==> src/rtl/alu_op_sequencer_pkg.sv <==
// Shared definitions for the ALU instruction sequencer:
// opcode encodings, controller states and opcode classification helpers.
package alu_seq_pkg;

    localparam int unsigned OP_W = 5;

    localparam logic [OP_W-1:0] OP_ADD  = 5'b00011;
    localparam logic [OP_W-1:0] OP_SUB  = 5'b00100;
    localparam logic [OP_W-1:0] OP_AND  = 5'b00101;
    localparam logic [OP_W-1:0] OP_OR   = 5'b00110;
    localparam logic [OP_W-1:0] OP_ROR  = 5'b00111;
    localparam logic [OP_W-1:0] OP_ROL  = 5'b01000;
    localparam logic [OP_W-1:0] OP_SHR  = 5'b01001;
    localparam logic [OP_W-1:0] OP_SHRA = 5'b01010;
    localparam logic [OP_W-1:0] OP_SHL  = 5'b01011;
    localparam logic [OP_W-1:0] OP_MUL  = 5'b01111;
    localparam logic [OP_W-1:0] OP_DIV  = 5'b10000;
    localparam logic [OP_W-1:0] OP_NEG  = 5'b10001;
    localparam logic [OP_W-1:0] OP_NOT  = 5'b10010;

    typedef enum logic [2:0] {
        ST_IDLE,
        ST_LOAD_Y,
        ST_EXEC,
        ST_WB,
        ST_WB_LO,
        ST_WB_HI,
        ST_DONE
    } state_t;

    function automatic logic is_binary(input logic [OP_W-1:0] op);
        return (op >= OP_ADD) && (op <= OP_SHL);
    endfunction

    function automatic logic is_wide(input logic [OP_W-1:0] op);
        return (op == OP_MUL) || (op == OP_DIV);
    endfunction

    function automatic logic is_unary(input logic [OP_W-1:0] op);
        return (op == OP_NEG) || (op == OP_NOT);
    endfunction

endpackage

==> src/rtl/alu_op_sequencer_reg_sel_decoder.sv <==
// Register-select to one-hot strobe decoder; all outputs low when disabled.
module reg_sel_decoder #(
    parameter int unsigned SEL_W   = 4,
    parameter int unsigned NUM_OUT = 16
) (
    input  logic               en,
    input  logic [SEL_W-1:0]   sel,
    output logic [NUM_OUT-1:0] onehot
);

    always_comb begin
        onehot = '0;
        for (int unsigned i = 0; i < NUM_OUT; i++) begin
            onehot[i] = en && (sel == SEL_W'(i));
        end
    end

endmodule

==> src/rtl/alu_op_sequencer.sv <==
// Multi-cycle controller sequencing one register-to-register ALU instruction
// over the shared bus datapath (regfile -> Y -> ALU -> Z -> regfile or HI/LO).
module alu_op_sequencer
    import alu_seq_pkg::*;
#(
    parameter int unsigned OPCODE_W  = 5,
    parameter int unsigned REG_SEL_W = 4,
    parameter int unsigned NUM_REGS  = 16
) (
    input  logic                 clock,
    input  logic                 clear,
    input  logic                 start,
    input  logic [OPCODE_W-1:0]  opcode,
    input  logic [REG_SEL_W-1:0] ra_sel,
    input  logic [REG_SEL_W-1:0] rb_sel,
    input  logic [REG_SEL_W-1:0] rc_sel,
    output logic                 busy,
    output logic                 done,
    output logic                 illegal,
    output logic [NUM_REGS-1:0]  r_out,
    output logic [NUM_REGS-1:0]  r_in,
    output logic                 y_in,
    output logic                 z_in,
    output logic                 zlow_out,
    output logic                 zhigh_out,
    output logic                 lo_in,
    output logic                 hi_in,
    output logic [OPCODE_W-1:0]  alu_op
);

    state_t               state, state_nx;
    logic [OPCODE_W-1:0]  op_q;
    logic [REG_SEL_W-1:0] ra_q, rb_q, rc_q;
    logic                 ill_q;

    logic                 in_binary, in_wide, in_unary;
    logic                 q_unary, q_wide;
    logic                 rout_en, rin_en;
    logic [REG_SEL_W-1:0] rout_sel;

    assign in_binary = is_binary(OP_W'(opcode));
    assign in_wide   = is_wide(OP_W'(opcode));
    assign in_unary  = is_unary(OP_W'(opcode));
    assign q_unary   = is_unary(OP_W'(op_q));
    assign q_wide    = is_wide(OP_W'(op_q));

    always_ff @(posedge clock or posedge clear) begin
        if (clear) begin
            state <= ST_IDLE;
            op_q  <= '0;
            ra_q  <= '0;
            rb_q  <= '0;
            rc_q  <= '0;
            ill_q <= 1'b0;
        end else begin
            state <= state_nx;
            if (state == ST_IDLE && start) begin
                op_q  <= opcode;
                ra_q  <= ra_sel;
                rb_q  <= rb_sel;
                rc_q  <= rc_sel;
                ill_q <= !(in_binary || in_wide || in_unary);
            end else if (state == ST_DONE) begin
                ill_q <= 1'b0;
            end
        end
    end

    always_comb begin
        state_nx = state;
        unique case (state)
            ST_IDLE: begin
                if (start) begin
                    if (in_binary || in_wide) state_nx = ST_LOAD_Y;
                    else if (in_unary)        state_nx = ST_EXEC;
                    else                      state_nx = ST_DONE;
                end
            end
            ST_LOAD_Y: state_nx = ST_EXEC;
            ST_EXEC:   state_nx = q_wide ? ST_WB_LO : ST_WB;
            ST_WB:     state_nx = ST_DONE;
            ST_WB_LO:  state_nx = ST_WB_HI;
            ST_WB_HI:  state_nx = ST_DONE;
            ST_DONE:   state_nx = ST_IDLE;
            default:   state_nx = ST_IDLE;
        endcase
    end

    // Moore outputs: everything below depends only on state and captured fields
    always_comb begin
        busy      = 1'b0;
        done      = 1'b0;
        illegal   = 1'b0;
        y_in      = 1'b0;
        z_in      = 1'b0;
        zlow_out  = 1'b0;
        zhigh_out = 1'b0;
        lo_in     = 1'b0;
        hi_in     = 1'b0;
        rout_en   = 1'b0;
        rin_en    = 1'b0;
        rout_sel  = ra_q;
        unique case (state)
            ST_IDLE: ;
            ST_LOAD_Y: begin
                busy    = 1'b1;
                rout_en = 1'b1;
                y_in    = 1'b1;
            end
            ST_EXEC: begin
                busy     = 1'b1;
                rout_en  = 1'b1;
                rout_sel = q_unary ? ra_q : rb_q;
                z_in     = 1'b1;
            end
            ST_WB: begin
                busy     = 1'b1;
                zlow_out = 1'b1;
                rin_en   = 1'b1;
            end
            ST_WB_LO: begin
                busy     = 1'b1;
                zlow_out = 1'b1;
                lo_in    = 1'b1;
            end
            ST_WB_HI: begin
                busy      = 1'b1;
                zhigh_out = 1'b1;
                hi_in     = 1'b1;
            end
            ST_DONE: begin
                done    = 1'b1;
                illegal = ill_q;
            end
            default: ;
        endcase
    end

    assign alu_op = busy ? op_q : '0;

    reg_sel_decoder #(
        .SEL_W   (REG_SEL_W),
        .NUM_OUT (NUM_REGS)
    ) u_rout_dec (
        .en     (rout_en),
        .sel    (rout_sel),
        .onehot (r_out)
    );

    reg_sel_decoder #(
        .SEL_W   (REG_SEL_W),
        .NUM_OUT (NUM_REGS)
    ) u_rin_dec (
        .en     (rin_en),
        .sel    (rc_q),
        .onehot (r_in)
    );

endmodule

==> config.mk <==
export PLATFORM = ihp-sg13g2
export DESIGN_NAME = alu_op_sequencer
export DESIGN_NICKNAME = d
export VERILOG_FILES = /design/src/rtl/alu_op_sequencer_pkg.sv /design/src/rtl/alu_op_sequencer_reg_sel_decoder.sv /design/src/rtl/alu_op_sequencer.sv
export SDC_FILE = /design/constraint.sdc
export NUM_CORES = 1
export LEC_CHECK = 0
export BUFFER_PORTS_ARGS = -buffer_cell sg13g2_buf_2
export CORE_ASPECT_RATIO = 0.75
export CORE_UTILIZATION = 40
export DETAILED_ROUTE_END_ITERATION = 6
export PLACE_DENSITY = 0.79
export SYNTH_ARGS = -nofsm -noshare
export SYNTH_HDL_FRONTEND = slang
export SYNTH_SLANG_ARGS = --single-unit
==> constraint.sdc <==
create_clock -name clock -period 1.2 [get_ports clock]
set_input_delay 0.3 -clock clock [delete_from_list [all_inputs] [get_ports clock]]
set_output_delay 0.3 -clock clock [all_outputs]
set_load 0.1 [all_outputs]
==> results.md, run 1 <==
- Status: complete, but fails checks
- Failing checks: negative setup slack
- Slew HR: 89.2%
- Crit path cell chain: nand2b_2 -> nor3_1 -> a22oi_1 -> a221oi_1 -> buf_2 -> and2_2 -> buf_16
- Worst-margin pin slew: 0.272 ns
- Worst-path clk slew: 0.05 ns
- Synth cell count leaders: 23 x and2_1, 21 x dfrbpq_1, 20 x nor2_1, 15 x mux2_1, 10 x inv_1
- Tot GR Track Use: 11.8%
- Sequential cell area fraction in the yosys report: 39.8%
- Hold Path Sink: rb_q[2]$_DFFE_PP0P_
- Total gr overflow: 0
- Unrepaired setup endpoints after global routing: yes
- Synth Instances: 173
- Vias in the first global route: 1948
- Final hold vios: 0
- Routed vias: 2141
- Syn nets: 193
- Final ANT Viol Nets: 0
- Mapped Area: 0.00258 mm^2
- Drt pass-1 iters: 4
- Buffer and inverter count on the worst path: 2
- First-pass GRT wire length: 16400 um
- R2R depth: 10
- Critical path endpoint category: output port
- Top cells by area, synth: dfrbpq_1 40%, mux2_1 11%, and2_1 8.1%
- WHS: 0.288 ns
- CP required: 0.90 ns
- #FFs+latches synth: 21
- Setup WS pre-CTS: -0.313 ns
- TritonCTS sink count: 21
- Num CTS Buffers: 5
- Layout cell share with drive strength beyond 1: 56.2%
- Clk_skew: 0.00324 ns
- Worst setup margin: -0.664 ns
- # setup viols final: 66
- H-tree depth: 2
- PortBufs: 65
- Max frequency: 537 MHz
- Layout area overhead: 130%
- Critical path type: reg -> out
- Initial core utilization: 41.2%
- Util after Layout: 94.8%
- P per Cell Area: 1220 mW/mm^2
- Yosys top cell area share: 39.8%
- Total power: 7.25 mW
- Ports: 66
- Via density: 6.84
- Max Slew Vio Count: 0
- Clock Latency Late Sink: 0.20 ns
- Top_reg_cell synth: dfrbpq_1
- Clk buf depth: 2
- Die height: 105 um
- Top-count cell post-synth: and2_1
- Crit path DAT: 1.56 ns
- Maximum number of pins on one net before global-route repair: 9
- Crit-path max FO: 4
- Maximum vdd drop: 10.1 mV
- Static Leak: 139 nW
- Die Width: 128 um
- Slowest stage cell, crit path: a221oi_1
- Placed cells: 270
- Cell count of the worst hold path: 2
- Hold Path Class: in -> reg
- CTS tree: built
- Yosys top cell by area: dfrbpq_1
- Finished Layout Cells: 313
- Max cap viols: 0
- Post-placement cell area: 0.00517 mm^2
- DR DRC count: 0
- WL final: 12500 um
- Initial antenna violation count: 0
- Core area: 0.00627 mm^2
- Reg2reg end: rc_q[0]$_DFFE_PP0P_
- Post-Layout Inst Area: 0.00595 mm^2
- Min-Delay Startpoint: rb_sel[2]
- Crit path time final: 1.86 ns
- Max incr delay on CP: 0.26 ns
- Tap Cells: 0
- Site Rows: 18
- Placer Congestion: 0.503
- Syn avg cell area: 14.9 um^2
- Slack of the worst reg-to-reg path: -0.14 ns
- Routed len/inst: 40.0 um
- Initial DRC Count: 254
- FF-to-FF Start: state[1]$_DFFE_PP0P_
- CTS root buffer: buf_4
- Startpoint types: flop
- Inserted Diodes: 0
- Max-fanout violation count: 0
- Crit-path leading delay family: simple AND/OR/NAND/NOR gates
- Final Cycle Share: 155%
- Synth Warn #: 1
- Layout Nets: 332
- DP HPWL: 7000 um
- Synth cell types: 26
- Setup TNS: -23.46 ns
- DIE AREA: 0.0134 mm^2
[sequential cells by signal, summed over array words and instances (netlist names)]
register and count:
ill_q 1, op_q 5, ra_q 4, rb_q 4, rc_q 4, state 3
[power by group]
part | switching, mW | internal, mW | total (mW)
clock | 0.199 | 0.162 | 0.361
sequential | 0.256 | 1.44 | 1.69
combinational | 2.69 | 2.50 | 5.19
total | 3.14 | 4.10 | 7.25
[cell families (layout without fill, tap and decap cells)]
family / after synthesis / after routing / share of synthesized area (%)
muxes: 19 / 19 / 13.6
DFF: 21 / 21 / 39.8
AOI/OAI and AO/OA: 24 / 24 / 9.68
xor gates and xnor gates: 1 / 1 / 0.562
buffers and inverters: 16 / 156 / 4.35
and+or+nand+nor: 92 / 92 / 32.0
[cell usage in the layout (no fill, tap or decap), types with 2 or more instances in the layout]
cell type	count
nand3b_1	3
a21o_1	3
nand4_1	3
a21oi_2	3
mux2_1	15
buf_8	8
a221oi_1	2
nor2_1	4
nand2b_1	5
nor2b_2	2
buf_2	42
nor2b_1	7
nor2_2	18
dfrbpq_2	4
nand3_1	4
nor3_2	6
nand2_1	5
and2_2	23
nand2b_2	3
buf_16	50
a21oi_1	5
dfrbpq_1	17
nand2_2	3
mux2_2	4
a22oi_1	6
buf_1	35
nor3_1	2
buf_4	8
inv_1	12
o21ai_1	5
[worst max path at each step]
stage / slack, ns / end / start / cells after the start
5_1_grt: -0.70 / r_out[2] / state[2]$_DFFE_PP0P_ / 8
3_3_place_gp: -0.22 / r_out[15] / op_q[0]$_DFFE_PP0P_ / 7
4_1_cts: -0.46 / r_out[1] / op_q[1]$_DFFE_PP0P_ / 7
3_5_place_dp: -0.31 / r_out[11] / op_q[0]$_DFFE_PP0P_ / 7
2_1_floorplan: -0.53 / r_out[0] / state[2]$_DFFE_PP0P_ / 5
6_report: -0.66 / r_out[2] / state[2]$_DFFE_PP0P_ / 7
[timing repair]
item / in CTS / in global routing
endpoints found under the setup margin: 47 / 58
pin swaps: 25 / 25
gates resized for setup: 26 / 37
hold buffers: 0 / 0
setup buffers: 20 / 22
[layer usage]
layer	vias up	global-route usage (%)	wire, um
Metal1	888	-	-
Metal2	1041	33.4	5990
Metal3	204	15.1	4880
Metal4	8	1.25	1620
Metal5	-	0	26
[final cells by class]
| type | instances | area, um^2 |
|---|---|---|
| inverter | 10 | 56.2 |
| multi-input combinational | 136 | 1630 |
| clock buffer | 5 | 72.6 |
| timing repair buffer | 138 | 3140 |
| clock inverter | 3 | 16.3 |
| sequential | 21 | 1040 |
| fill | 86 | 323 |
(Power assumes the default switching activity.)
==> run 2: changes to the inputs <==
--- a/config.mk
+++ b/config.mk
@@ -5,11 +5,11 @@
 export SDC_FILE = /design/constraint.sdc
 export NUM_CORES = 1
 export LEC_CHECK = 0
-export BUFFER_PORTS_ARGS = -buffer_cell sg13g2_buf_2
 export CORE_ASPECT_RATIO = 0.75
 export CORE_UTILIZATION = 40
 export DETAILED_ROUTE_END_ITERATION = 6
-export PLACE_DENSITY = 0.79
+export DONT_BUFFER_PORTS = 1
+export PLACE_DENSITY = 0.64
 export SYNTH_ARGS = -nofsm -noshare
 export SYNTH_HDL_FRONTEND = slang
 export SYNTH_SLANG_ARGS = --single-unit
==> constraint.sdc (replaced) <==
create_clock -name clock -period 2.4 [get_ports clock]
set_input_delay 0.6 -clock clock [delete_from_list [all_inputs] [get_ports clock]]
set_output_delay 0.6 -clock clock [all_outputs]
set_load 0.1 [all_outputs]
==> run 2 against run 1 <==
- the run now ends clean
- sequential cell count did not move
- sequential power decreased by 50%
- sequential share of layout area increased by 13 points
- critical endpoint is now r_out[14]
- largest cell class is now multi-input combinational cells
- largest power group unchanged
==> results.md, run 2 (synthesis results as in run 1) <==
- Status: completed
- DR DRC count: 0 (unchanged)
- Die height: 105 um (unchanged)
- Site Rows: 18 (unchanged)
- DP HPWL: 5330 um (-24%)
- Largest register by flop count: op_q
- Setup TNS: 0 ns (+23.46 ns)
- Hold Path Sink: ill_q$_DFFE_PP0P_
- CP required: 1.80 ns (+0.90 ns)
- Slack of the worst reg-to-reg path: 1.07 ns (+1.21 ns)
- R2R depth: 5 (-5)
- Routed wl Metal3: 2600 um (-47%)
- Placer Congestion: 0.490 (-2.5%)
- Final ANT Viol Nets: 0 (unchanged)
- DR top layer: Metal4
- Tot GR Track Use: 6.48% (-5.4 points)
- H-tree depth: 2 (unchanged)
- Routed len/inst: 27.4 um (-31%)
- Maximum number of pins on one net before global-route repair: 9 (unchanged)
- Vias in the first global route: 1393 (-28%)
- Slowest stage cell, crit path: a221oi_1
- Clock Latency Late Sink: 0.19 ns (about the same)
- Metal2 WL: 3580 um (-40%)
- CTS root buffer: buf_4
- Layout area overhead: 30.6%
- Min-Delay Startpoint: ill_q$_DFFE_PP0P_
- Post-CTS setup buffers: 0 (-100%)
- Total gr overflow: 0 (unchanged)
- Ports: 66 (unchanged)
- Crit-path leading delay family: simple AND/OR/NAND/NOR gates
- Reg2reg end: rb_q[2]$_DFFE_PP0P_
- Critical path type: reg -> out
- Most frequent cells in the layout: 23 x and2_1, 22 x buf_1, 21 x dfrbpq_1, 21 x buf_8, 19 x nor2_1
- DIE AREA: 0.0134 mm^2 (unchanged)
- Layout cell share with drive strength beyond 1: 19.3% (-37 points)
- P per Cell Area: 720 mW/mm^2 (-41%)
- Buffer and inverter count on the worst path: 1 (-1)
- Crit path DAT: 1.64 ns (+0.08 ns)
- Core area: 0.00627 mm^2 (unchanged)
- CTS tree: built
- First-pass GRT wire length: 9600 um (-41%)
- Final hold vios: 0 (unchanged)
- FF-to-FF Start: state[0]$_DFFE_PP0P_
- Max Slew Vio Count: 0 (unchanged)
- Clk buf depth: 2 (unchanged)
- Worst Setup SP: op_q[0]$_DFFE_PP0P_
- Max-fanout violation count: 0 (unchanged)
- Initial DRC Count: 105 (-59%)
- Most common cell after layout, fill and taps aside: and2_1
- Via density: 5.91 (-14%)
- Critical path endpoint category: output port
- Initial antenna violation count: 0 (unchanged)
- Metal4 WL: 80 um (-95%)
- Max frequency: 447 MHz
- Inserted Diodes: 0 (unchanged)
- Tap Cells: 0 (unchanged)
- Crit path time final: 2.24 ns
- Total power: 2.43 mW (-66%)
- Post-CTS Hold Buffers: 0 (unchanged)
- Initial core utilization: 41.2% (unchanged)
- Crit path cell chain: xor2_1 -> nand3_1 -> and2_1 -> a221oi_1 -> and2_1 -> buf_8
- Max cap viols: 0 (unchanged)
- Cell count of the worst hold path: 2 (unchanged)
- Layout Nets: 247 (-26%)
- Static Leak: 209 nW (+50%)
- Routed vias: 1348 (-37%)
- Slew HR: 82.4% (-6.8 points)
- # setup viols final: 0 (-100%)
- TritonCTS sink count: 21 (unchanged)
- CTS-repair resized insts: 0 (-100%)
- Maximum vdd drop: 4.17 mV (-59%)
- Worst-path clk slew: 0.04 ns (about the same)
- Crit-path max FO: 7 (+3)
- Drt pass-1 iters: 4 (unchanged)
- Worst-margin pin slew: 0.442 ns (+0.170 ns)
- Startpoint types: flop
- Max incr delay on CP: 0.32 ns (+0.06 ns)
- PortBufs: 0 (-100%)
- Clk_skew: 0.00592 ns (+0.00268 ns)
- Hold Path Class: reg -> reg
- Num CTS Buffers: 5 (unchanged)
- Unrepaired setup endpoints after global routing: no
- Max reg flops: 5 (unchanged)
- Die Width: 128 um (unchanged)
- WL final: 6260 um (-50%)
- Most used cell, CP: and2_1
- Final Cycle Share: 93.2%
- Fillers: 357 (+320%)
==> run 2: worst min-delay path, delay by kind of cell (launching register included) <==
family	cells	cell delay, ns
DFF	1	0.18
and+or+nand+nor	2	0.09
==> run 2: report_power, final <==
| group | switching, mW | internal, mW |
|---|---|---|
| sequential | 0.130 | 0.714 |
| combinational | 0.919 | 0.504 |
| clock | 0.0835 | 0.0806 |
==> run 2: how the worst max path moves through the flow <==
stage / end / slack, ns / cells past startpoint
floorplan: r_in[4] / 0.19 / 4
CTS: r_out[14] / 0.18 / 6
finish: r_out[14] / 0.16 / 6
global route: r_out[8] / 0.004 / 6
global placement: r_out[4] / 0.53 / 6
detailed placement: r_out[14] / 0.39 / 6
==> run 2: cell type report <==
cell class / instances / area (um^2) / share of cell area [%]
clock buffer: 5 / 72.6 / 2.15
clock inverter: 3 / 16.3 / 0.484
inverter: 10 / 54.4 / 1.61
multi-input combinational: 136 / 1450 / 42.8
sequential: 21 / 1030 / 30.5
timing repair buffer: 53 / 757 / 22.4
==> run 2: per-stage QoR <==
| stage | instances | hold slack (ns) | utilization [%] | cell area (um^2) | setup slack (ns) |
|---|---|---|---|---|---|
| CTS | 228 | 0.314 | 53.8 | 3370 | 0.177 |
| global route | 228 | 0.329 | 53.8 | 3370 | 0.00381 |
| detailed placement | 220 | 0.299 | 52.4 | 3290 | 0.387 |
| finish | 228 | 0.309 | 53.8 | 3370 | 0.163 |
| global placement | 220 | 0.286 | 52.4 | 3290 | 0.526 |
| floorplan | 173 | 0.275 | - | 2590 | 0.186 |
==> run 2: metal layers <==
metal   up-vias  GRT usage, %
Metal5        -             0
Metal4        0             0
Metal3       23          9.24
Metal2      611          17.7
Metal1      714             -
==> run 3: changes to the inputs <==
--- a/config.mk
+++ b/config.mk
@@ -10,6 +10,7 @@
 export DETAILED_ROUTE_END_ITERATION = 6
 export DONT_BUFFER_PORTS = 1
 export PLACE_DENSITY = 0.64
+export REMOVE_ABC_BUFFERS = 1
 export SYNTH_ARGS = -nofsm -noshare
 export SYNTH_HDL_FRONTEND = slang
 export SYNTH_SLANG_ARGS = --single-unit
==> run 3 against run 2 <==
- sequential cell count stayed put
- first-iteration DRC count is 7.6% lower
- hold slack better by 0.0065 ns
- largest cell class unchanged
==> results.md, run 3 (synthesis results as in run 1) <==
- TritonCTS sink count: 21 (unchanged)
- Clock Latency Late Sink: 0.19 ns (about the same)
- CP required: 1.80 ns (about the same)
- Worst-margin pin slew: 0.437 ns (-0.00457 ns)
- Max frequency: 449 MHz (+0.51%)
- Initial antenna violation count: 0 (unchanged)
- Site Rows: 18 (unchanged)
- Vias in the first global route: 1391 (-0.14%)
- Slowest stage cell, crit path: a221oi_1
- Maximum vdd drop: 7.29 mV (+75%)
- Multi-input logic area: 0.00144 mm^2 (-0.25%)
- # setup viols final: 0 (unchanged)
- Crit-path max FO: 7 (unchanged)
- Num CTS Buffers: 5 (unchanged)
- Layout area overhead: 28.3%
- Die height: 105 um (unchanged)
- Setup WS pre-CTS: 0.401 ns (+0.0140 ns)
- Clk_skew: 0.00377 ns (-0.00215 ns)
- DP HPWL: 5030 um (-5.5%)
- Reg area: 0.00103 mm^2 (unchanged)
- Layout Nets: 245 (-0.81%)
- Static Leak: 212 nW (+1.3%)
- Critical path endpoint category: output port
- Hold Path Class: reg -> reg
- Final Cycle Share: 92.7% (-0.48 points)
- Placer Congestion: 0.510 (+3.9%)
- Post-CTS Hold Buffers: 0 (unchanged)
- CTS tree: built
- Startpoint types: flop
- Final hold vios: 0 (unchanged)
- DIE AREA: 0.0134 mm^2 (unchanged)
- Initial core utilization: 41.2% (unchanged)
- Most used cell, CP: and2_1
- Critical path type: reg -> out
- Slew HR: 82.6% (+0.18 points)
- Initial DRC Count: 97 (-7.6%)
- Crit path time final: 2.23 ns (-0.0114 ns)
- Crit path cell chain: xor2_1 -> nand3_1 -> and2_1 -> a221oi_1 -> and2_1 -> buf_8
- WL final: 5910 um (-5.5%)
- WHS: 0.316 ns (+0.00648 ns)
- Crit path DAT: 1.63 ns (about the same)
- Ports: 66 (unchanged)
- H-tree depth: 2 (unchanged)
- Max cap viols: 0 (unchanged)
- Clk buf depth: 2 (unchanged)
- DR DRC count: 0 (unchanged)
- Inserted Diodes: 0 (unchanged)
- CTS-repair resized insts: 0 (unchanged)
- Routed vias: 1361 (+0.96%)
- Unrepaired setup endpoints after global routing: no
- Most common cell after layout, fill and taps aside: and2_1
- PortBufs: 0 (unchanged)
- Worst-path clk slew: 0.04 ns (about the same)
- Largest register by flop count: op_q
- Max reg flops: 5 (unchanged)
- Layout cell share with drive strength beyond 1: 19.9% (+0.61 points)
- Die Width: 128 um (unchanged)
- P per Cell Area: 712 mW/mm^2 (-1.1%)
- Max incr delay on CP: 0.31 ns (about the same)
- Post-CTS setup buffers: 0 (unchanged)
- First-pass GRT wire length: 9260 um (-3.6%)
- Via density: 6.02 (+1.9%)
- Max Slew Vio Count: 0 (unchanged)
- CTS root buffer: buf_4
- Final ANT Viol Nets: 0 (unchanged)
- Routed len/inst: 26.2 um (-4.6%)
- Fillers: 350 (-2.0%)
- Tot GR Track Use: 6.23% (-0.26 points)
- Status: completed
- Most frequent cells in the layout: 23 x and2_1, 21 x dfrbpq_1, 20 x nor2_1, 18 x buf_1, 16 x buf_8
- Drt pass-1 iters: 4 (unchanged)
- Max-fanout violation count: 0 (unchanged)
- Worst setup margin: 0.174 ns (+0.0114 ns)
- Core area: 0.00627 mm^2 (unchanged)
- Maximum number of pins on one net before global-route repair: 9 (unchanged)
- Total gr overflow: 0 (unchanged)
- Tap Cells: 0 (unchanged)
[run 3: cell types whose count changed in the layout (fill, tap and decap cells not counted)]
| cell | delta |
|---|---|
| buf_4 | +5 |
| buf_8 | -5 |
| buf_1 | -4 |
| buf_2 | +2 |
| nor2_1 | +1 |
| nor2_2 | -1 |
[run 3: power breakdown]
part / internal (mW) / switching (mW)
registers: 0.714 / 0.123
logic: 0.453 / 0.910
clock network: 0.0805 / 0.0806
total: 1.25 / 1.11
[run 3: final cells by class]
cell class | instances | area share [%]
clock buffer | 5 | 2.19
sequential | 21 | 31.0
inverter | 10 | 1.64
multi-input combinational | 136 | 43.5
clock inverter | 3 | 0.493
timing repair buffer | 51 | 21.1
[run 3: final timing paths]
| kind | start | to | slack [ns] | cells after the start |
|---|---|---|---|---|
| hold reg to reg | ill_q$_DFFE_PP0P_ | ill_q$_DFFE_PP0P_ | 0.32 | 2 |
| hold / removal | ill_q$_DFFE_PP0P_ | ill_q$_DFFE_PP0P_ | 0.32 | 2 |
| setup reg to reg | state[0]$_DFFE_PP0P_ | rc_q[1]$_DFFE_PP0P_ | 1.13 | 5 |
| max in group asynchronous | clear | rc_q[1]$_DFFE_PP0P_ | 1.24 | 3 |
| min in group asynchronous | clear | rb_q[1]$_DFFE_PP0P_ | 0.72 | 1 |
| setup / recovery | op_q[0]$_DFFE_PP0P_ | r_out[0] | 0.17 | 6 |
[run 3: critical path: cells and delay by family, from the launching register on]
family | cells | cell delay (ns)
DFF | 1 | 0.23
and+or+nand+nor | 3 | 0.63
AOI/OAI and AO/OA | 1 | 0.31
xor gates and xnor gates | 1 | 0.15
buffers and inverters | 1 | 0.12
[run 3: metal layers]
layer / wire length (um) / share of wire [%] / track usage [%]
Metal5: 0 / 0 / 0
Metal4: 80 / 1.4 / 0.0357
Metal3: 2510 / 43 / 8.88
Metal2: 3320 / 56 / 17.0
[run 3: stage by stage]
stage | cells | power, mW | setup TNS, ns | instance area (um^2) | util, %
final | 226 | 2.36 | 0 | 3310 | 52.9
after global routing | 226 | 2.49 | 0 | 3310 | 52.9
after CTS | 226 | 2.37 | 0 | 3310 | 52.9
after detailed placement | 218 | 2.21 | 0 | 3230 | 51.4
after global placement | 218 | 2.17 | 0 | 3230 | 51.4
after floorplan | 167 | 1.86 | -1.05 | 2530 | -
